**config.mk**
```make
export PLATFORM = asap7
export DESIGN_NAME = bcd_entry_display_flat
export DESIGN_NICKNAME = d
export VERILOG_FILES = /design/src/rtl/bcd_pkg.sv /design/src/rtl/bcd_entry_display_if.sv /design/src/rtl/bcd_to_7seg.sv /design/src/rtl/bcd_entry_display.sv /design/src/flat_wrapper.sv
export SDC_FILE = /design/constraint.sdc
export NUM_CORES = 1
export LEC_CHECK = 0
export CORE_ASPECT_RATIO = 1.75
export CORE_MARGIN = 1
export CORE_UTILIZATION = 55
export CORNER = TC
export CTS_BUF_LIST = BUFx16f_ASAP7_75t_R
export DETAILED_ROUTE_END_ITERATION = 6
export DONT_BUFFER_PORTS = 1
export GPL_ROUTABILITY_DRIVEN = 0
export MAX_ROUTING_LAYER = M5
export PLACE_DENSITY = 0.8
export SLEW_MARGIN = 10
export SYNTH_ARGS = -nofsm -noshare
export SYNTH_HDL_FRONTEND = slang
export SYNTH_HIERARCHICAL = 1
export SYNTH_MINIMUM_KEEP_SIZE = 0
export SYNTH_SLANG_ARGS = --single-unit
```
**constraint.sdc**
```tcl
# times in ps, capacitances in fF
create_clock -name clk -period 340 [get_ports clk]
set_input_delay 17 -clock clk [delete_from_list [all_inputs] [get_ports clk]]
set_output_delay 17 -clock clk [all_outputs]
set_load 2 [all_outputs]
```
**src/rtl/bcd_pkg.sv**
```systemverilog
// Shared definitions for the BCD entry/display slice.
//   BCD_W      : width of one BCD nibble
//   BCD_MAX    : largest legal BCD code
//   SEG_0..9   : 7-segment patterns, bit0 = a ... bit6 = g, active high
//   SEG_BLANK  : all segments off
package bcd_pkg;

  localparam int unsigned BCD_W = 4;
  localparam logic [BCD_W-1:0] BCD_MAX = 4'd9;

  localparam logic [6:0] SEG_0     = 7'h3F;
  localparam logic [6:0] SEG_1     = 7'h06;
  localparam logic [6:0] SEG_2     = 7'h5B;
  localparam logic [6:0] SEG_3     = 7'h4F;
  localparam logic [6:0] SEG_4     = 7'h66;
  localparam logic [6:0] SEG_5     = 7'h6D;
  localparam logic [6:0] SEG_6     = 7'h7D;
  localparam logic [6:0] SEG_7     = 7'h07;
  localparam logic [6:0] SEG_8     = 7'h7F;
  localparam logic [6:0] SEG_9     = 7'h6F;
  localparam logic [6:0] SEG_BLANK = 7'h00;

endpackage

```
**src/rtl/bcd_entry_display_if.sv**
```systemverilog
// Digit-entry link from the decimal-to-BCD encoder to the entry/display block.
//   bcd_in    : BCD digit, bit 3 = MSB
//   bcd_valid : one-cycle strobe; bcd_in is sampled on the rising clk edge
//               while it is high. There is no ready/back-pressure: the
//               consumer accepts (or rejects and flags) every strobe.
//   clear     : synchronous clear of the entry register and overflow flag;
//               takes priority over a coincident strobe
// master = producer (encoder / testbench), slave = entry/display block.
interface bcd_entry_display_if;
  import bcd_pkg::*;

  logic [BCD_W-1:0] bcd_in;
  logic             bcd_valid;
  logic             clear;

  modport master (output bcd_in, output bcd_valid, output clear);
  modport slave  (input  bcd_in, input  bcd_valid, input  clear);

endinterface

```
**src/rtl/bcd_to_7seg.sv**
```systemverilog
// Combinational BCD to 7-segment decoder.
//   bcd : 4-bit BCD code
//   seg : segment pattern, bit0 = a ... bit6 = g, active high;
//         codes 10..15 decode to all segments off
module bcd_to_7seg
  import bcd_pkg::*;
(
  input  logic [BCD_W-1:0] bcd,
  output logic [6:0]       seg
);

  always_comb begin
    seg = SEG_BLANK;
    case (bcd)
      4'd0:    seg = SEG_0;
      4'd1:    seg = SEG_1;
      4'd2:    seg = SEG_2;
      4'd3:    seg = SEG_3;
      4'd4:    seg = SEG_4;
      4'd5:    seg = SEG_5;
      4'd6:    seg = SEG_6;
      4'd7:    seg = SEG_7;
      4'd8:    seg = SEG_8;
      4'd9:    seg = SEG_9;
      default: seg = SEG_BLANK;
    endcase
  end

endmodule

```
**src/rtl/bcd_entry_display.sv**
```systemverilog
// Calculator-style BCD entry register with a multiplexed common-anode
// 7-segment display and leading-zero blanking.
//   clk, rst_n : clock (rising edge) and asynchronous active-low reset
//   entry      : digit strobe / clear link (slave side)
//   digit_val  : packed BCD value, nibble 0 = least significant digit
//   seg        : registered segment drive, active high, bit0 = a
//   an         : registered anode select, active low, one-hot-zero
//   overflow   : sticky, a digit was dropped because the register was full
//   invalid    : one-cycle pulse after a strobe carrying a code above 9
module bcd_entry_display
  import bcd_pkg::*;
#(
  parameter int unsigned DIGITS      = 4,
  parameter int unsigned REFRESH_DIV = 50000
) (
  input  logic                    clk,
  input  logic                    rst_n,
  bcd_entry_display_if.slave      entry,
  output logic [BCD_W*DIGITS-1:0] digit_val,
  output logic [6:0]              seg,
  output logic [DIGITS-1:0]       an,
  output logic                    overflow,
  output logic                    invalid
);

  localparam int unsigned IW = $clog2(DIGITS);
  localparam int unsigned CW = $clog2(REFRESH_DIV);
  localparam logic [CW-1:0] CNT_LAST = CW'(REFRESH_DIV - 1);
  localparam logic [IW-1:0] IDX_LAST = IW'(DIGITS - 1);

  logic [CW-1:0]    refresh_cnt;
  logic [IW-1:0]    scan_idx;
  logic [DIGITS-1:0] lit;
  logic [BCD_W-1:0] sel_nib;
  logic             sel_lit;
  logic [6:0]       sel_seg;
  logic             msd_zero;
  logic             code_bad;

  assign msd_zero = (digit_val[BCD_W*DIGITS-1 -: BCD_W] == '0);
  assign code_bad = (entry.bcd_in > BCD_MAX);

  // Entry register. clear wins over a strobe; a bad code never touches the
  // value; a good code shifts in from the right only while the top nibble
  // is still free, otherwise it is dropped and overflow latches.
  always_ff @(posedge clk or negedge rst_n) begin
    if (!rst_n) begin
      digit_val <= '0;
      overflow  <= 1'b0;
      invalid   <= 1'b0;
    end else begin
      invalid <= 1'b0;
      if (entry.clear) begin
        digit_val <= '0;
        overflow  <= 1'b0;
      end else if (entry.bcd_valid) begin
        if (code_bad) begin
          invalid <= 1'b1;
        end else if (msd_zero) begin
          digit_val <= {digit_val[BCD_W*(DIGITS-1)-1:0], entry.bcd_in};
        end else begin
          overflow <= 1'b1;
        end
      end
    end
  end

  // Free-running refresh divider; the scan index steps on its terminal count.
  always_ff @(posedge clk or negedge rst_n) begin
    if (!rst_n) begin
      refresh_cnt <= '0;
      scan_idx    <= '0;
    end else if (refresh_cnt == CNT_LAST) begin
      refresh_cnt <= '0;
      scan_idx    <= (scan_idx == IDX_LAST) ? '0 : scan_idx + 1'b1;
    end else begin
      refresh_cnt <= refresh_cnt + 1'b1;
    end
  end

  // A nibble is lit when it or any higher nibble is non-zero; nibble 0 is
  // always lit so a zero value still shows a single "0".
  always_comb begin
    logic nz_above;
    nz_above = 1'b0;
    lit      = '0;
    for (int k = DIGITS - 1; k >= 0; k--) begin
      nz_above = nz_above | (digit_val[BCD_W*k +: BCD_W] != '0);
      lit[k]   = nz_above | (k == 0);
    end
  end

  always_comb begin
    sel_nib = '0;
    sel_lit = 1'b0;
    for (int k = 0; k < DIGITS; k++) begin
      if (scan_idx == IW'(k)) begin
        sel_nib = digit_val[BCD_W*k +: BCD_W];
        sel_lit = lit[k];
      end
    end
  end

  bcd_to_7seg u_dec (
    .bcd (sel_nib),
    .seg (sel_seg)
  );

  always_ff @(posedge clk or negedge rst_n) begin
    if (!rst_n) begin
      an  <= '1;
      seg <= SEG_BLANK;
    end else if (sel_lit) begin
      an  <= ~(DIGITS'(1) << scan_idx);
      seg <= sel_seg;
    end else begin
      an  <= '1;
      seg <= SEG_BLANK;
    end
  end

endmodule

```
**src/flat_wrapper.sv**
```systemverilog
// flat-port wrapper written by rule: the top's interface ports become plain ports
module bcd_entry_display_flat import bcd_pkg::*;
#(
  parameter int unsigned DIGITS      = 4,
  parameter int unsigned REFRESH_DIV = 50000
)
  (clk, rst_n, digit_val, seg, an, overflow, invalid, entry_bcd_in, entry_bcd_valid, entry_clear);
  bcd_entry_display_if entry_i ();
  input  logic clk;
  input  logic rst_n;
  output logic [BCD_W*DIGITS-1:0] digit_val;
  output logic [6:0] seg;
  output logic [DIGITS-1:0] an;
  output logic overflow;
  output logic invalid;
  input wire logic [$bits(entry_i.bcd_in)-1:0] entry_bcd_in;
  input wire logic [$bits(entry_i.bcd_valid)-1:0] entry_bcd_valid;
  input wire logic [$bits(entry_i.clear)-1:0] entry_clear;
  assign entry_i.bcd_in = entry_bcd_in;
  assign entry_i.bcd_valid = entry_bcd_valid;
  assign entry_i.clear = entry_clear;
  bcd_entry_display #(.DIGITS(DIGITS), .REFRESH_DIV(REFRESH_DIV)) u_core (.clk(clk), .rst_n(rst_n), .entry(entry_i), .digit_val(digit_val), .seg(seg), .an(an), .overflow(overflow), .invalid(invalid));
endmodule
```
**asap7_excerpts/config.mk**
```make
# Some lines of asap7/config.mk
# A value set with ?= is a default, which the design's own settings replace.
export DONT_USE_CELLS          = *x1p*_ASAP7* *xp*_ASAP7*
export DONT_USE_CELLS          += SDF* ICG*
export MIN_ROUTING_LAYER       ?= M2
export MIN_CLK_ROUTING_LAYER   ?= M4
export MAX_ROUTING_LAYER       ?= M7
```
**asap7_excerpts/tech.lef**
```lef
# Some lines of asap7/lef/asap7_tech_1x_201209.lef
LAYER M1
  TYPE ROUTING ;
  DIRECTION VERTICAL ;
  PITCH 0.036 ;
  WIDTH 0.018 ;
END M1
LAYER M2
  TYPE ROUTING ;
  DIRECTION HORIZONTAL ;
  WIDTH 0.018 ;
  PITCH 0.045 0.036 ;
END M2
LAYER M3
  TYPE ROUTING ;
  DIRECTION VERTICAL ;
  PITCH 0.036 ;
  WIDTH 0.018 ;
END M3
LAYER M4
  TYPE ROUTING ;
  DIRECTION HORIZONTAL ;
  PITCH 0.048 ;
  WIDTH 0.024 ;
END M4
LAYER M5
  TYPE ROUTING ;
  DIRECTION VERTICAL ;
  PITCH 0.048 ;
  WIDTH 0.024 ;
END M5
LAYER M6
  TYPE ROUTING ;
  DIRECTION HORIZONTAL ;
  PITCH 0.064 ;
  WIDTH 0.032 ;
END M6
LAYER M7
  TYPE ROUTING ;
  DIRECTION VERTICAL ;
  PITCH 0.064 ;
  WIDTH 0.032 ;
  TYPE ROUTING ;
  DIRECTION VERTICAL ;
END M7
# Some lines of asap7/lef/asap7sc7p5t_28_R_1x_220121a.lef
SITE asap7sc7p5t
  CLASS CORE ;
  SIZE 0.054 BY 0.270 ;
END asap7sc7p5t
```
**asap7_excerpts/setRC.tcl**
```tcl
# Some lines of asap7/setRC.tcl
# kohm/um and fF/um, for estimates until the routed wires are extracted.
set_layer_rc -layer M2 -resistance 4.62311E-02 -capacitance 1.84542E-01
set_layer_rc -layer M3 -resistance 3.63251E-02 -capacitance 1.53955E-01
set_layer_rc -layer M4 -resistance 2.03083E-02 -capacitance 1.89434E-01
set_layer_rc -layer M5 -resistance 1.93005E-02 -capacitance 1.71593E-01
set_layer_rc -layer M6 -resistance 1.18619E-02 -capacitance 1.76146E-01
set_layer_rc -layer M7 -resistance 1.25311E-02 -capacitance 1.47030E-01
set_wire_rc -signal -resistance 3.23151E-02 -capacitance 1.73323E-01
set_wire_rc -clock -resistance 5.13971E-02 -capacitance 1.44549E-01
```
**asap7_excerpts/cells.lib**
```liberty
/* Parts of the Liberty data used for synthesis and timing (excerpt, values as in the source). It
   holds, for a selection of cell families, the type with the most total area after synthesis of run
   1. Some cells of the worst setup path after layout of run 1 are included. Some of that path's
   arcs have their delay table, with only the index points near the path's slews and loads. Of an
   arc's conditions, only those that set its delay on the path are kept. All files have the units
   and conditions of the first. Everything else is left out. */
/* asap7/lib/NLDM/asap7sc7p5t_AO_RVT_TT_nldm_211120.lib.gz */
library (asap7sc7p5t_AO_RVT_TT_nldm_211120) {
  delay_model : table_lookup;
  capacitive_load_unit (1,ff);
  leakage_power_unit : "1pW";
  time_unit : "1ps";
  voltage_unit : "1V";
  input_threshold_pct_fall : 50;
  input_threshold_pct_rise : 50;
  nom_temperature : 25;
  nom_voltage : 0.7;
  output_threshold_pct_fall : 50;
  output_threshold_pct_rise : 50;
  slew_lower_threshold_pct_fall : 10;
  slew_lower_threshold_pct_rise : 10;
  slew_upper_threshold_pct_fall : 90;
  slew_upper_threshold_pct_rise : 90;
  operating_conditions (PVT_0P7V_25C) {
    process : 1;
    temperature : 25;
    voltage : 0.7;
  }
  lu_table_template (delay_template_7x7_x1) {
    variable_1 : input_net_transition;
    variable_2 : total_output_net_capacitance;
  }
  cell (AO21x1_ASAP7_75t_R) {
    area : 0.08748;
    leakage_power () {
      value : 121.333;
    }
    pin (Y) {
      direction : output;
      function : "(A1 * A2) + (B)";
      timing () {
        related_pin : "B";
        timing_sense : positive_unate;
        timing_type : combinational;
        when : "(!A1 * A2)";
        cell_fall (delay_template_7x7_x1) {
          index_1 ("5, 10, 20, 40");
          index_2 ("2.88, 5.76");
          values ( \
            "29.1279, 38.7999", \
            "30.3734, 40.0511", \
            "32.9208, 42.6057", \
            "37.433, 47.1668" \
          );
        }
      }
    }
    pin (A1) {
      direction : input;
      capacitance : 0.556025;
    }
    pin (A2) {
      direction : input;
      capacitance : 0.57002;
    }
    pin (B) {
      direction : input;
      capacitance : 0.570737;
    }
  }
}
/* asap7/lib/NLDM/asap7sc7p5t_INVBUF_RVT_TT_nldm_220122.lib.gz */
library (asap7sc7p5t_INVBUF_RVT_TT_nldm_211120) {
  lu_table_template (delay_template_7x7_x1) {
    variable_1 : input_net_transition;
    variable_2 : total_output_net_capacitance;
  }
  cell (BUFx3_ASAP7_75t_R) {
    area : 0.08748;
    pin (Y) {
      direction : output;
      function : "A";
      timing () {
        related_pin : "A";
        timing_sense : positive_unate;
        timing_type : combinational;
        cell_rise (delay_template_7x7_x1) {
          index_1 ("5, 10, 20");
          index_2 ("5.76, 11.52, 23.04, 46.08");
          values ( \
            "21.9643, 29.8402, 45.2127, 75.7325", \
            "23.7218, 31.6066, 46.9681, 77.5072", \
            "26.961, 34.7612, 50.1283, 80.6707" \
          );
        }
      }
    }
    pin (A) {
      direction : input;
      capacitance : 0.62959;
    }
  }
  cell (INVx1_ASAP7_75t_R) {
    area : 0.04374;
    leakage_power () {
      value : 51.1588;
    }
    pin (Y) {
      direction : output;
      function : "!A";
    }
    pin (A) {
      direction : input;
      capacitance : 0.619928;
    }
  }
}
/* asap7/lib/NLDM/asap7sc7p5t_OA_RVT_TT_nldm_211120.lib.gz */
library (asap7sc7p5t_OA_RVT_TT_nldm_211120) {
  lu_table_template (delay_template_7x7_x1) {
    variable_1 : input_net_transition;
    variable_2 : total_output_net_capacitance;
  }
  cell (OA211x2_ASAP7_75t_R) {
    area : 0.11664;
    leakage_power () {
      value : 158.446;
    }
    pin (Y) {
      direction : output;
      function : "(A1 * B * C) + (A2 * B * C)";
      timing () {
        related_pin : "B";
        timing_sense : positive_unate;
        timing_type : combinational;
        when : "(A1 * A2 * C)";
        cell_fall (delay_template_7x7_x1) {
          index_1 ("10, 20");
          index_2 ("1.44, 2.88");
          values ( \
            "36.8354, 40.8781", \
            "40.1358, 44.159" \
          );
        }
      }
    }
    pin (A1) {
      direction : input;
      capacitance : 0.488092;
    }
    pin (A2) {
      direction : input;
      capacitance : 0.516908;
    }
    pin (B) {
      direction : input;
      capacitance : 0.393812;
    }
    pin (C) {
      direction : input;
      capacitance : 0.404454;
    }
  }
}
/* asap7/lib/NLDM/asap7sc7p5t_SEQ_RVT_TT_nldm_220123.lib */
library (asap7sc7p5t_SEQ_RVT_TT_nldm_220123) {
  lu_table_template (delay_template_7x7) {
    variable_1 : input_net_transition;
    variable_2 : total_output_net_capacitance;
  }
  cell (DFFASRHQNx1_ASAP7_75t_R) {
    area : 0.37908;
    leakage_power () {
      value : 288.555;
    }
    pin (QN) {
      direction : output;
      function : "IQN";
      timing () {
        related_pin : "CLK";
        timing_sense : non_unate;
        timing_type : rising_edge;
        cell_rise (delay_template_7x7) {
          index_1 ("10, 20");
          index_2 ("0.72, 1.44, 2.88");
          values ( \
            "53.0107, 58.1956, 66.7304", \
            "56.3661, 61.5683, 70.0939" \
          );
        }
      }
    }
    pin (CLK) {
      direction : input;
      capacitance : 0.462899;
    }
    pin (D) {
      direction : input;
      capacitance : 0.561679;
    }
    pin (RESETN) {
      direction : input;
      capacitance : 0.73979;
    }
    pin (SETN) {
      direction : input;
      capacitance : 1.07945;
    }
    ff (IQN,IQNN) {
      clear : "!SETN";
      clocked_on : "CLK";
      next_state : "!D";
      preset : "!RESETN";
    }
  }
}
/* asap7/lib/NLDM/asap7sc7p5t_SIMPLE_RVT_TT_nldm_211120.lib.gz */
library (asap7sc7p5t_SIMPLE_RVT_TT_nldm_211120) {
  lu_table_template (delay_template_7x7_x1) {
    variable_1 : input_net_transition;
    variable_2 : total_output_net_capacitance;
  }
  cell (AND3x2_ASAP7_75t_R) {
    area : 0.10206;
    pin (Y) {
      direction : output;
      function : "(A * B * C)";
      timing () {
        related_pin : "C";
        timing_sense : positive_unate;
        timing_type : combinational;
        cell_rise (delay_template_7x7_x1) {
          index_1 ("10, 20, 40, 80");
          index_2 ("1.44, 2.88, 5.76");
          values ( \
            "29.4697, 33.7003, 40.7189", \
            "31.2282, 35.4503, 42.4822", \
            "34.4081, 38.6783, 45.7225", \
            "39.4322, 43.8043, 50.9881" \
          );
        }
      }
    }
    pin (A) {
      direction : input;
      capacitance : 0.590458;
    }
    pin (B) {
      direction : input;
      capacitance : 0.550805;
    }
    pin (C) {
      direction : input;
      capacitance : 0.584114;
    }
  }
  cell (NAND2x1_ASAP7_75t_R) {
    area : 0.08748;
    pin (Y) {
      direction : output;
      function : "(!A) + (!B)";
      timing () {
        related_pin : "B";
        timing_sense : negative_unate;
        timing_type : combinational;
        cell_fall (delay_template_7x7_x1) {
          index_1 ("40, 80, 160");
          index_2 ("0.72, 1.44");
          values ( \
            "12.9037, 16.8992", \
            "15.9811, 21.3879", \
            "19.2702, 26.6206" \
          );
        }
      }
    }
    pin (A) {
      direction : input;
      capacitance : 0.990183;
    }
    pin (B) {
      direction : input;
      capacitance : 0.990331;
    }
  }
  cell (OR2x6_ASAP7_75t_R) {
    area : 0.17496;
    pin (Y) {
      direction : output;
      function : "(A) + (B)";
      timing () {
        related_pin : "B";
        timing_sense : positive_unate;
        timing_type : combinational;
        cell_fall (delay_template_7x7_x1) {
          index_1 ("20, 40");
          index_2 ("2.88, 5.76");
          values ( \
            "29.7347, 32.5773", \
            "34.6605, 37.5154" \
          );
        }
      }
    }
    pin (A) {
      direction : input;
      capacitance : 1.01676;
    }
    pin (B) {
      direction : input;
      capacitance : 1.00292;
    }
  }
}
```
Yosys cells after proc, flatten, opt, wreduce, memory -nomap -nowiden:

Memory sizes are Yosys's and may differ from the RTL's.
Cells that the tools add are included.

* $add $sub $neg: 2
* magnitude comparators: 1
* eq/ne operators: 6
* shift-type cells: 1
* multiplexer cells: 23
* bitwise operators: 3
* reduce and logical (&&, ||, !) cells: 9

Operator list (count)
* $mux W16: 5
* $mux W4: 5
* $add A16 B1 Y16 const B: 1
* $eq A16 B16 Y1 const B: 1
* $reduce_bool A4 Y1: 3
* $mux W1: 11
* $mux W7: 1
* $reduce_and A3 Y1: 2
* $eq A2 B2 Y1 const B: 2
* $gt A4 B4 Y1 const B: 1
* $logic_not A4 Y1: 1
* $ne A2 B2 Y1 const B: 2
* $not A4 Y4: 1
* $reduce_bool A2 Y1: 2
* $shl A1 B2 Y4 const A: 1
* $add A2 B1 Y2 const B: 1
* $eq A2 B1 Y1 const B: 1
* $logic_not A2 Y1: 1
* $mux W2: 1
* $or A1 B1 Y1: 2

* bits in registers: 47
* bits in read-only memories: 112
* input port bits: 8
* output and inout port bits: 29
* logic and storage cells: 53
* memories kept: 1

Memories
* (name not given): depth 16, width 7, rd ports 1, clocked after memory_dff 0, wr ports 0, RTL line bcd_to_7seg.sv:14 `case (bcd)`

Logic depth before layout (Yosys ltp):

Gate-level depths: netlist of run 1.

* depth in word-level cells: 7
* gate-level depth with buffers: 9
* mapped depth without buffers: 7

Hierarchy:

Netlist of run 1, hierarchy kept.

By module, submodules not included
* bcd_entry_display: times used 1, cells each 217, area each 32.863 um2, sequential area each 17.817 um2
* bcd_to_7seg: times used 1, cells each 24, area each 2.245 um2, sequential area each 0.000 um2

Worst setup path before layout of run 1:

No wires, ideal clock.

* kind: flip-flop to flip-flop
* from: register u_core.scan_idx[0]
* to: register u_core.seg[3]
* library setup time: 18.9 ps
* arrival time: 283.9 ps
* data required time: 321.1 ps
* setup slack: 37.2 ps
* stages on the path, launching flop included: 9
* path buffers: 1
* clock period less this slack: 302.8 ps
* cells stage by stage: DFFASRHQNx1 -> BUFx2 -> INVx1 -> OA211x2 -> AO21x1 -> OR2x6 -> AOI22x1 -> AND3x2 -> AND2x2

* cells in the longest elaborated chain, start to end: 7
* elaborated cells between the ends (all ways): 14
* those cells by class: 3 x eq/ne; 9 x mux; 1 x reduce/logical; 1 x memory

RTL lines
* start: declaration: RTL line bcd_entry_display.sv:32 `logic [IW-1:0] scan_idx;`
* start signal: assignment: RTL line bcd_entry_display.sv:75 `scan_idx <= (scan_idx == IDX_LAST) ? '0 : scan_idx + 1'b1;`
* $logic_not A2 Y1: RTL line bcd_entry_display.sv:97 `if (scan_idx == IW'(k)) begin`
* $mux W4 (3 in a row): RTL line bcd_entry_display.sv:97
* $mux W4 (*): RTL line bcd_entry_display.sv:97
* via u_core.sel_nib[2]: RTL line bcd_entry_display.sv:34 `logic [BCD_W-1:0] sel_nib;`
* $mem_v2 Z16 W7 (*)
* via u_core.sel_seg[3]: RTL line bcd_entry_display.sv:36 `logic [6:0] sel_seg;`
* $mux W7 (*): RTL line bcd_entry_display.sv:113 `end else if (sel_lit) begin`
* end signal: assignment: RTL line bcd_entry_display.sv:115 `seg <= sel_seg;`
* end: declaration: RTL line bcd_entry_display.sv:20 `output logic [6:0] seg,`

The timed path passes the listed nets; every way through them passes the cells marked *.
A chain may end at the register's enable or synchronous reset.

Worst setup path in the final report of run 1:

* from: register u_core.scan_idx[1]
* to: register u_core.seg[3]

Same word-level chain as after synthesis.

Use of the excerpt's cells after synthesis of run 1:

Cells by type
* DFFASRHQNx1: count 47, area 17.817 um2
* AO21x1: count 25, area 2.187 um2
* INVx1: count 39, area 1.706 um2
* OA211x2: count 14, area 1.633 um2
* NAND2x1: count 13, area 1.137 um2
* OR2x6: count 1, area 0.175 um2
* AND3x2: count 1, area 0.102 um2
* types not in the excerpt (20): count 101, area 10.352 um2
* all cells: count 241, area 35.109 um2

Slew, load and delay along the final worst setup path of run 1:

Loads are pin plus wire capacitance. Wire resistance can move a delay away from a plain table lookup.

* kind: flip-flop to flip-flop
* clock arrival at the launching flip-flop: 40.6 ps

Arc by arc
* DFFASRHQNx1: pins CLK->QN, transitions rise->rise, wire delay to the input 0.0 ps, input transition 11.4 ps, load 0.64 fF, cell delay 52.9 ps
* BUFx3: pins A->Y, transitions rise->rise, wire delay to the input 0.0 ps, input transition 17.8 ps, load 16.62 fF, cell delay 39.1 ps
* NAND2x1: pins B->Y, transitions rise->fall, wire delay to the input 3.4 ps, input transition 57.2 ps, load 0.49 fF, cell delay 12.8 ps
* OA211x2: pins B->Y, transitions fall->fall, wire delay to the input 0.0 ps, input transition 15.4 ps, load 0.61 fF, cell delay 36.3 ps
* AO21x1: pins B->Y, transitions fall->fall, wire delay to the input 0.0 ps, input transition 12.7 ps, load 4.73 fF, cell delay 37.1 ps
* OR2x6: pins B->Y, transitions fall->fall, wire delay to the input 0.1 ps, input transition 37.8 ps, load 4.69 fF, cell delay 35.8 ps
* AOI22x1: pins B1->Y, transitions fall->rise, wire delay to the input 0.3 ps, input transition 14.1 ps, load 1.36 fF, cell delay 17.6 ps
* AND3x2: pins C->Y, transitions rise->rise, wire delay to the input 0.1 ps, input transition 27.7 ps, load 0.55 fF, cell delay 29.8 ps
* AND2x2: pins A->Y, transitions rise->rise, wire delay to the input 0.0 ps, input transition 10.7 ps, load 0.58 fF, cell delay 18.9 ps

* arrival time: 324.9 ps
* data required time: 361.8 ps
* setup slack: 36.9 ps

==> results of run 1 <==
[flip-flops by register name, indices dropped and copies added, names as in the netlist]
name                flops
u_core/overflow         1
u_core/scan_idx         2
u_core/refresh_cnt     16
u_core/seg              7
u_core/invalid          1
u_core/digit_val       16
u_core/an               4
[layout make-up]
cell class / count / area, um^2
Multi-Input combinational cell: 143 / 14.7
Sequential cell: 47 / 17.8
Clock buffer: 5 / 1.60
Timing Repair Buffer: 11 / 0.846
Tie cell: 47 / 2.06
Clock inverter: 3 / 0.190
Tap cell: 76 / 2.22
Inverter: 40 / 1.76
Fill cell: 331 / 20.3
[report_power, final]
part	total, mW	internal (mW)	leakage, nW	switching (mW)
combinational	0.0942	0.0403	18.2	0.0539
clock	0.166	0.104	2.74	0.0618
sequential	0.144	0.133	7.59	0.0107
total	0.404	0.278	28.5	0.126
[logic make-up after synthesis]
logic type,count (synthesis),synth area share [%]
compound gates,56,16.7
xor+xnor,9,4.11
buf+inv,50,7.31
flops,47,50.7
other cells,1,0.125
simple gates,78,21.1
[metal layers]
metal	vias to the layer above	track usage, %	part of all wire [%]
M7	-	-	0
M6	0	-	0
M5	0	2.83	3.8
M4	21	3.05	8.6
M3	131	16.8	55
M2	1274	13.5	33
M1	868	-	-
[cell usage in the layout, fill, tap and decap left out]
cell	instances
DFFASRHQNx1	47
TIEHIx1	47
INVx1	39
AO21x1	25
OA211x2	14
NAND2x1	13
AND2x2	13
OR3x1	10
NOR2x1	9
AND3x1	8
BUFx2	8
OR4x1	7
AND4x1	7
OA21x2	7
XOR2x2	6
BUFx16f	5
OAI21x1	5
OR5x1	4
OAI22x1	4
INVx2	3
OR2x2	3
XNOR2x2	3
BUFx3	3
INVx3	1
NAND3x1	1
NOR3x1	1
OR2x6	1
AOI22x1	1
AND3x2	1
[worst paths after layout]
kind | start | to | slack (ps) | cells past startpoint
worst max-delay path | u_core/scan_idx[1] | u_core/seg[3] | 37 | 8
max in group asynchronous | rst_n | u_core/an[0] | 240 | 1
worst max register to register | u_core/scan_idx[1] | u_core/seg[3] | 37 | 8
min in group asynchronous | rst_n | u_core/seg[4] | 16 | 1
worst min register to register | u_core/digit_val[14] | u_core/digit_val[14] | 62 | 1
worst min-delay path | entry_clear | u_core/digit_val[14] | 3 | 2
[timing repair]
| action | 4_1_cts | 5_1_grt |
|---|---|---|
| resized for setup | 0 | 0 |
| endpoints found under the hold margin | 56 | 0 |
| hold buffers | 8 | 0 |
[per-stage QoR]
step	cells	instance area, um^2	util (%)	setup slack (ps)
2_1_floorplan	287	37.1	-	37.2
3_3_place_gp	356	38.8	63.1	45.6
3_5_place_dp	356	38.8	63.1	41.6
4_1_cts	372	41.2	67.0	39.2
5_1_grt	372	41.2	67.0	28.2
6_report	372	41.2	67.0	36.9
[worst register-to-register path: stages (launching register included)]
cell,delay (ps)
DFFASRHQNx1,53
BUFx3,39
NAND2x1,16
OA211x2,36
AO21x1,37
OR2x6,36
AOI22x1,18
AND3x2,30
AND2x2,19
==> results.toml, run 1 <==
[status]
status = "finished clean"

[detailed_routing]
m4_length_um = 50
final_antenna_net_count = 0
remaining_routing_drc_violations = 0
dr_wl_m3_um = 317
wl_per_cell_um = 1.56
detail_route.wirelength.m2_um = 190
finalWirelength_um = 581
dr_total_vias = 2294
detail_route.vias_per_cell = 6.17
drt_first_iter_violations = 33
first_pass_iters = 4

[power_and_ir_drop]
ir_worst_vdd_v = 0.00262
finalPower_mw = 0.404
cellLeakagePower_nw = 28.5
powerDensity_nw_per_um2 = 9820

[grt]
grt_overflow = 0
grt_pass1_wl_um = 983
grt_max_degree = 48
groute.usage.overall_pct = 9.73
first_global_vias = 2176

[synthesis]
post_synth_main_area_contributors = "DFFASRHQNx1, AO21x1, INVx1"
syn_avg_cell_area_um2 = 0.146
post_synth_inst_count = 241
yosys_warnings = 34
synth_seq_area_share_pct = 50.7
synth_top_area_share_pct = 50.7
yosysTopAreaCell = "DFFASRHQNx1"
yosys.cell_count.top_type = "DFFASRHQNx1"
most_instantiated_cells_after_synthesis = "DFFASRHQNx1, INVx1, AO21x1"
asyncSetResetFlopFracSynth_pct = 100
post_synth_instance_area_um2 = 35.1
ys_types = 27
number_of_synthesized_register_bits = 47
most_instantiated_flip_flop_cell_in_the_synthesis_netlist = "DFFASRHQNx1"

[clocking]
worstSkewPairLatency_ps = 41
clock_tree.htree_level_count = 2
cts_tree = "built"
cts.repair_timing.setup_buffer_count = 0
clk_transition_reported_paths_ps = 12
cts_num_sinks = 47
max-clock-path-buffers = 2
numCtsBuffers = 5
cts_root_buffer_type = "BUFx16f"

[critical_path]
cp_cell_sequence = "BUFx3 -> NAND2x1 -> OA211x2 -> AO21x1 -> OR2x6 -> AOI22x1 -> AND3x2 -> AND2x2"
critPathSlowestCell = "DFFASRHQNx1"
cell_type_group_with_the_largest_total_delay_on_the_critical_path = "simple AND/OR/NAND/NOR gates"
worstSetupPathType = "flip-flop to flip-flop"
critical_path.n_buffers_inverters = 1
timing.critical_path.required_ps = 362
arrival_ps = 325
cp-start-kind = "flip-flop"
worst-path-max-fanout = 20
crit_path_max_incr_delay_ps = 53
worst_setup_path_end_kind = "flip-flop"

[layout]
synthToLayoutAreaGrowth_pct = 17.3
finalNetCount = 303
antenna_cells = 0
drive_above_1_share_pct = 23.0

[timing]
timing_max_transition_violations_final = 0
totalNegativeSetupSlack_ps = 0
clock-skew-final_ps = 3.10
max_slew_margin_pct = 36.0
timing.final.crit_period_ps = 303
finalSetupViolCount = 0
timing.final.hold_violations = 0
fin_crit_sh_pct = 89.1
grt_setup_unrepaired = "no"
worst_slew_pin_slew_ps = 205
holdWs_ps = 2.59
achievable-frequency_mhz = 3300

[job]
timing.max_cap.violations = 0

[hold_path]
min_path_type = "input pin to flip-flop"

[die]
placementRows = 38
chipHeight_um = 12.6
fp.dieArea_um2 = 101
floorplan.io_pins = 37
die-width_um = 8.04
core_area_um2 = 61.5
initial_core_utilization_pct = 57.1

[placed_design]
io_buffers = 0
dp_hpwl_um = 442
Power figures use the tool's default switching activity.
==> inputs of run 2 (changes only) <==
--- a/config.mk
+++ b/config.mk
@@ -9,7 +9,7 @@
 export CORE_MARGIN = 1
 export CORE_UTILIZATION = 55
 export CORNER = TC
-export CTS_BUF_LIST = BUFx16f_ASAP7_75t_R
+export CTS_BUF_LIST = BUFx8_ASAP7_75t_R
 export DETAILED_ROUTE_END_ITERATION = 6
 export DONT_BUFFER_PORTS = 1
 export GPL_ROUTABILITY_DRIVEN = 0
==> run 2 against run 1 <==
  * Utilization fell by 0.40 points
  * Setup slack barely moved
  * Global-route usage rose by 0.064 points
  * Cell area fell by 0.60%
  * Register-to-register slack barely moved
  * Sequential cell count did not move
  * Cell count rose by 1.3%
  * Clock skew fell by 0.22 ps
  * Largest cell class unchanged
==> results.toml, run 2 (same netlist as run 1, synthesis figures left out) <==
[status]
status = "finished clean"

[power_and_ir_drop]
ir_worst_vdd_v = 0.00229
powerDensity_nw_per_um2 = 8620
cellLeakagePower_nw = 27.7

[timing]
grt_setup_unrepaired = "no"
timing_max_transition_violations_final = 0
timing.final.crit_period_ps = 303
timing.final.hold_violations = 0
clock-skew-final_ps = 2.88
holdWs_ps = 1.89
max_slew_margin_pct = 35.9
achievable-frequency_mhz = 3300
totalNegativeSetupSlack_ps = 0
finalSetupViolCount = 0
fin_crit_sh_pct = 89.1
worst_slew_pin_slew_ps = 205

[critical_path]
worst-path-max-fanout = 20
cp_cell_sequence = "BUFx3 -> NAND2x1 -> OA211x2 -> AO21x1 -> OR2x6 -> AOI22x1 -> AND3x2 -> AND2x2"
worst_setup_path_end_kind = "flip-flop"
crit_path_max_incr_delay_ps = 55
rr_worst_depth = 8
critical_path.reg2reg.endpoint = "u_core/seg[3]"
arrival_ps = 334
worstSetupPathType = "flip-flop to flip-flop"
timing.critical_path.required_ps = 371
cp-start-kind = "flip-flop"
critPathSlowestCell = "DFFASRHQNx1"
regToRegStartpoint = "u_core/scan_idx[1]"
register_to_register_path_setup_slack_ps = 37
startpoint = "u_core/scan_idx[1]"

[layout]
drive_above_1_share_pct = 24.3
final_cell_mix = "DFFASRHQNx1, TIEHIx1, INVx1, AO21x1, OA211x2"
synthToLayoutAreaGrowth_pct = 16.6
finalNetCount = 308
antenna_cells = 0
reg.largest.list = "u_core/digit_val x16, u_core/refresh_cnt x16, u_core/seg x7"
total_of_fill_cells_in_the_finished_design = 324

[die]
placementRows = 38
core_area_um2 = 61.5
fp.dieArea_um2 = 101
initial_core_utilization_pct = 57.1
chipHeight_um = 12.6
die-width_um = 8.04
floorplan.io_pins = 37

[detailed_routing]
first_pass_iters = 4
drt_first_iter_violations = 46
remaining_routing_drc_violations = 0
final_antenna_net_count = 0
wl_per_cell_um = 1.56
dr_total_vias = 2300
finalWirelength_um = 587
detail_route.vias_per_cell = 6.10

[grt]
grt_max_degree = 48
groute.usage.overall_pct = 9.79
first_global_vias = 2197
grt_overflow = 0
grt_pass1_wl_um = 986

[clocking]
clock_tree.htree_level_count = 2
cts_tree = "built"
worstSkewPairLatency_ps = 49
clk_transition_reported_paths_ps = 17
cts_num_sinks = 47
max-clock-path-buffers = 2
cts-resized-gates = 0
cts.repair_timing.setup_buffer_count = 0
numCtsBuffers = 5
ctsHoldBuffers = 12
cts_root_buffer_type = "BUFx8"

[placed_design]
dp_hpwl_um = 442
io_buffers = 0

[hold_path]
min_path_type = "input pin to flip-flop"
hold_critical_path_endpoint = "u_core/digit_val[0]"
hp-start = "entry_bcd_in[0]"
whs_path_depth = 3

[job]
timing.max_cap.violations = 0
run 2: cell types whose count changed in the layout (fill, tap and decap cells not counted):
cell | previous run | this run
BUFx16f | 5 | 0
BUFx2 | 8 | 13
BUFx8 | 0 | 6
INVx2 | 3 | 2
run 2: worst max path at each step:
| stage | to | slack (ps) | cells after the start |
|---|---|---|---|
| after CTS | u_core/seg[3] | 38 | 8 |
| after global routing | u_core/seg[3] | 28 | 8 |
| after floorplan | u_core/seg[3] | 37 | 8 |
| after detailed placement | u_core/seg[3] | 42 | 8 |
| final | u_core/seg[3] | 37 | 8 |
| after global placement | u_core/seg[3] | 46 | 8 |
run 2: worst max-delay path, delay by kind of cell, from the launching register on:
family	cells	cell delay, ps
simple gates	4	97
compound gates	3	91
flops	1	55
buf+inv	1	40
run 2: per-layer routing:
layer,global-route usage (%),vias up,wire length [um]
M6,-,0,0
M4,2.29,22,50
M7,-,-,0
M3,16.8,132,318
M5,3.44,0,25
M1,-,878,-
M2,13.9,1268,192
run 2: report_power, final:
group,total [mW],internal (mW),leakage [nW],switching (mW)
Combinational,0.0955,0.0412,18.6,0.0543
Clock,0.114,0.0619,1.56,0.0521
Sequential,0.143,0.133,7.59,0.0108
run 2: area by class of cell:
class	count	area [um^2]	share of cell area (%)
inverter	40	1.76	4.31
clock inverter	2	0.131	0.321
sequential	47	17.8	43.5
tie	47	2.06	5.02
multi-input combinational	143	14.7	35.9
clock buffer	6	1.05	2.57
tap	76	2.22	5.42
timing repair buffer	16	1.21	2.96
run 2: stage by stage:
stage                     cell area [um^2]  util, %  total power [mW]  setup slack [ps]  instances
after global routing                  40.9     66.5             0.365              28.2        377
after floorplan                       37.1        -             0.229              37.2        287
final                                 40.9     66.5             0.353              37.0        377
after detailed placement              38.8     63.1             0.235              41.6        356
after CTS                             40.9     66.4             0.354              37.8        376
after global placement                38.8     63.1             0.233              45.6        356
==> inputs of run 3 (changes only) <==
--- a/config.mk
+++ b/config.mk
@@ -5,11 +5,11 @@
 export SDC_FILE = /design/constraint.sdc
 export NUM_CORES = 1
 export LEC_CHECK = 0
-export CORE_ASPECT_RATIO = 1.75
+export CORE_ASPECT_RATIO = 1.5
 export CORE_MARGIN = 1
 export CORE_UTILIZATION = 55
 export CORNER = TC
-export CTS_BUF_LIST = BUFx8_ASAP7_75t_R
+export CTS_BUF_LIST = BUFx16f_ASAP7_75t_R
 export DETAILED_ROUTE_END_ITERATION = 6
 export DONT_BUFFER_PORTS = 1
 export GPL_ROUTABILITY_DRIVEN = 0
==> run 3 against run 2 <==
  * Cell count is 2.7% lower
  * Count of clock-buffer cells in the layout decreased by 1
  * Sequential power barely moved
  * Setup slack lost 1.1 ps
  * Die area down 0.58%
  * Maximum frequency down 0.35%
  * Routed wire length is 1.9% lower
  * Sequential cell count unchanged
  * Clock skew fell by 0.42 ps
==> results.toml, run 3 (same netlist as run 1, synthesis figures left out) <==
[critical_path]
timing.critical_path.required_ps = 362
startpoint = "u_core/scan_idx[1]"
worst-path-max-fanout = 20
cp-start-kind = "flip-flop"
arrival_ps = 326
worst_setup_path_end_kind = "flip-flop"
regToRegStartpoint = "u_core/scan_idx[1]"
worstSetupPathType = "flip-flop to flip-flop"

[status]
status = "finished clean"

[power_and_ir_drop]
ir_worst_vdd_v = 0.00289
cellLeakagePower_nw = 28.6
powerDensity_nw_per_um2 = 9860

[clocking]
cts-resized-gates = 0
max-clock-path-buffers = 2
numCtsBuffers = 5
clk_transition_reported_paths_ps = 12
cts_num_sinks = 47
clock_tree.htree_level_count = 2
worstSkewPairLatency_ps = 40
cts.repair_timing.setup_buffer_count = 0
cts_tree = "built"
cts_root_buffer_type = "BUFx16f"

[layout]
antenna_cells = 0
finalNetCount = 304
synthToLayoutAreaGrowth_pct = 17.0
final_cell_mix = "DFFASRHQNx1, TIEHIx1, INVx1, AO21x1, OA211x2"
reg.largest.list = "u_core/digit_val x16, u_core/refresh_cnt x16, u_core/seg x7"
drive_above_1_share_pct = 22.9

[detailed_routing]
detail_route.vias_per_cell = 6.24
final_antenna_net_count = 0
finalWirelength_um = 576
dr_total_vias = 2291
drt_first_iter_violations = 46
remaining_routing_drc_violations = 0
first_pass_iters = 2
wl_per_cell_um = 1.57

[timing]
clock-skew-final_ps = 2.46
timing.final.hold_violations = 0
grt_setup_unrepaired = "no"
finalSetupViolCount = 0
achievable-frequency_mhz = 3290
timing.final.crit_period_ps = 304
timing_max_transition_violations_final = 0
totalNegativeSetupSlack_ps = 0
least_setup_slack_across_all_paths_after_layout_ps = 35.9
fin_crit_sh_pct = 89.4
max_slew_margin_pct = 34.1
worst_slew_pin_slew_ps = 211

[placed_design]
preCtsSetupSlack_ps = 41.1
dp_hpwl_um = 431
io_buffers = 0

[die]
initial_core_utilization_pct = 57.3
die-width_um = 8.52
core_area_um2 = 61.2
floorplan.io_pins = 37
fp.dieArea_um2 = 100
placementRows = 35
chipHeight_um = 11.8

[grt]
first_global_vias = 2084
grt_overflow = 0
grt_max_degree = 48
grt_pass1_wl_um = 949
groute.usage.overall_pct = 9.82

[job]
timing.max_cap.violations = 0

[hold_path]
hp-start = "entry_clear"
min_path_type = "input pin to flip-flop"
run 3: cell count changes in the layout (fill, tap and decap cells not counted), sizes merged:
| cell | change |
|---|---|
| BUF | -5 |
| INV | +1 |
run 3: where the power goes:
| part | switching [mW] | total, mW | internal, mW |
|---|---|---|---|
| clock network | 0.0623 | 0.167 | 0.104 |
| logic | 0.0545 | 0.0950 | 0.0406 |
| registers | 0.0100 | 0.143 | 0.133 |
| total | 0.127 | 0.405 | 0.278 |
run 3: area by class of cell:
type | instances | area, um^2
Inverter | 40 | 1.76
Multi-Input combinational cell | 143 | 14.7
Sequential cell | 47 | 17.8
Timing Repair Buffer | 12 | 0.933
Clock inverter | 3 | 0.190
Clock buffer | 5 | 1.60
Fill cell | 318 | 20.1
Tie cell | 47 | 2.06
Tap cell | 70 | 2.04
run 3: worst max-delay path: stages (launching register included):
cell and delay (ps):
DFFASRHQNx1 54, BUFx3 40, NAND2x1 13, OA211x2 36, AO21x1 38, OR2x6 36, AOI22x1 17, AND3x2 30
AND2x2 19
run 3: final timing paths:
check | slack (ps) | cells past startpoint | endpoint
max in group asynchronous | 235 | 1 | u_core/an[3]
worst min register to register | 61 | 1 | u_core/digit_val[12]
worst max-delay path | 36 | 8 | u_core/seg[3]
min in group asynchronous | 12 | 1 | u_core/refresh_cnt[0]
worst min-delay path | 4 | 2 | u_core/digit_val[12]
worst max register to register | 36 | 8 | u_core/seg[3]
run 3: through the flow:
stage | instance area [um^2] | hold slack, ps | util (%) | instances | power (mW)
after CTS | 41.1 | 3.29 | 67.1 | 367 | 0.406
after global routing | 41.1 | 4.25 | 67.1 | 367 | 0.417
after detailed placement | 38.7 | -3.22 | 63.2 | 351 | 0.235
after floorplan | 37.1 | -9.67 | - | 287 | 0.229
after global placement | 38.7 | -3.12 | 63.2 | 351 | 0.234
final | 41.1 | 3.84 | 67.1 | 367 | 0.405
run 3: what timing repair did:
| item | CTS | global route |
|---|---|---|
| hold buffers | 8 | 0 |
| hold endpoints to repair | 56 | 0 |
| setup endpoints to repair | 0 | 0 |
run 3: per-layer routing:
metal  GRT usage [%]  share of wire, %  wire, um  up-vias
M5              2.97               5.2        30        0
M1                 -                 -         -      870
M6                 -                 0         0        0
M3              16.7                55       315      125
M2              13.8                30       171     1273
M7                 -                 0         0        -
M4              3.13                10        58       23
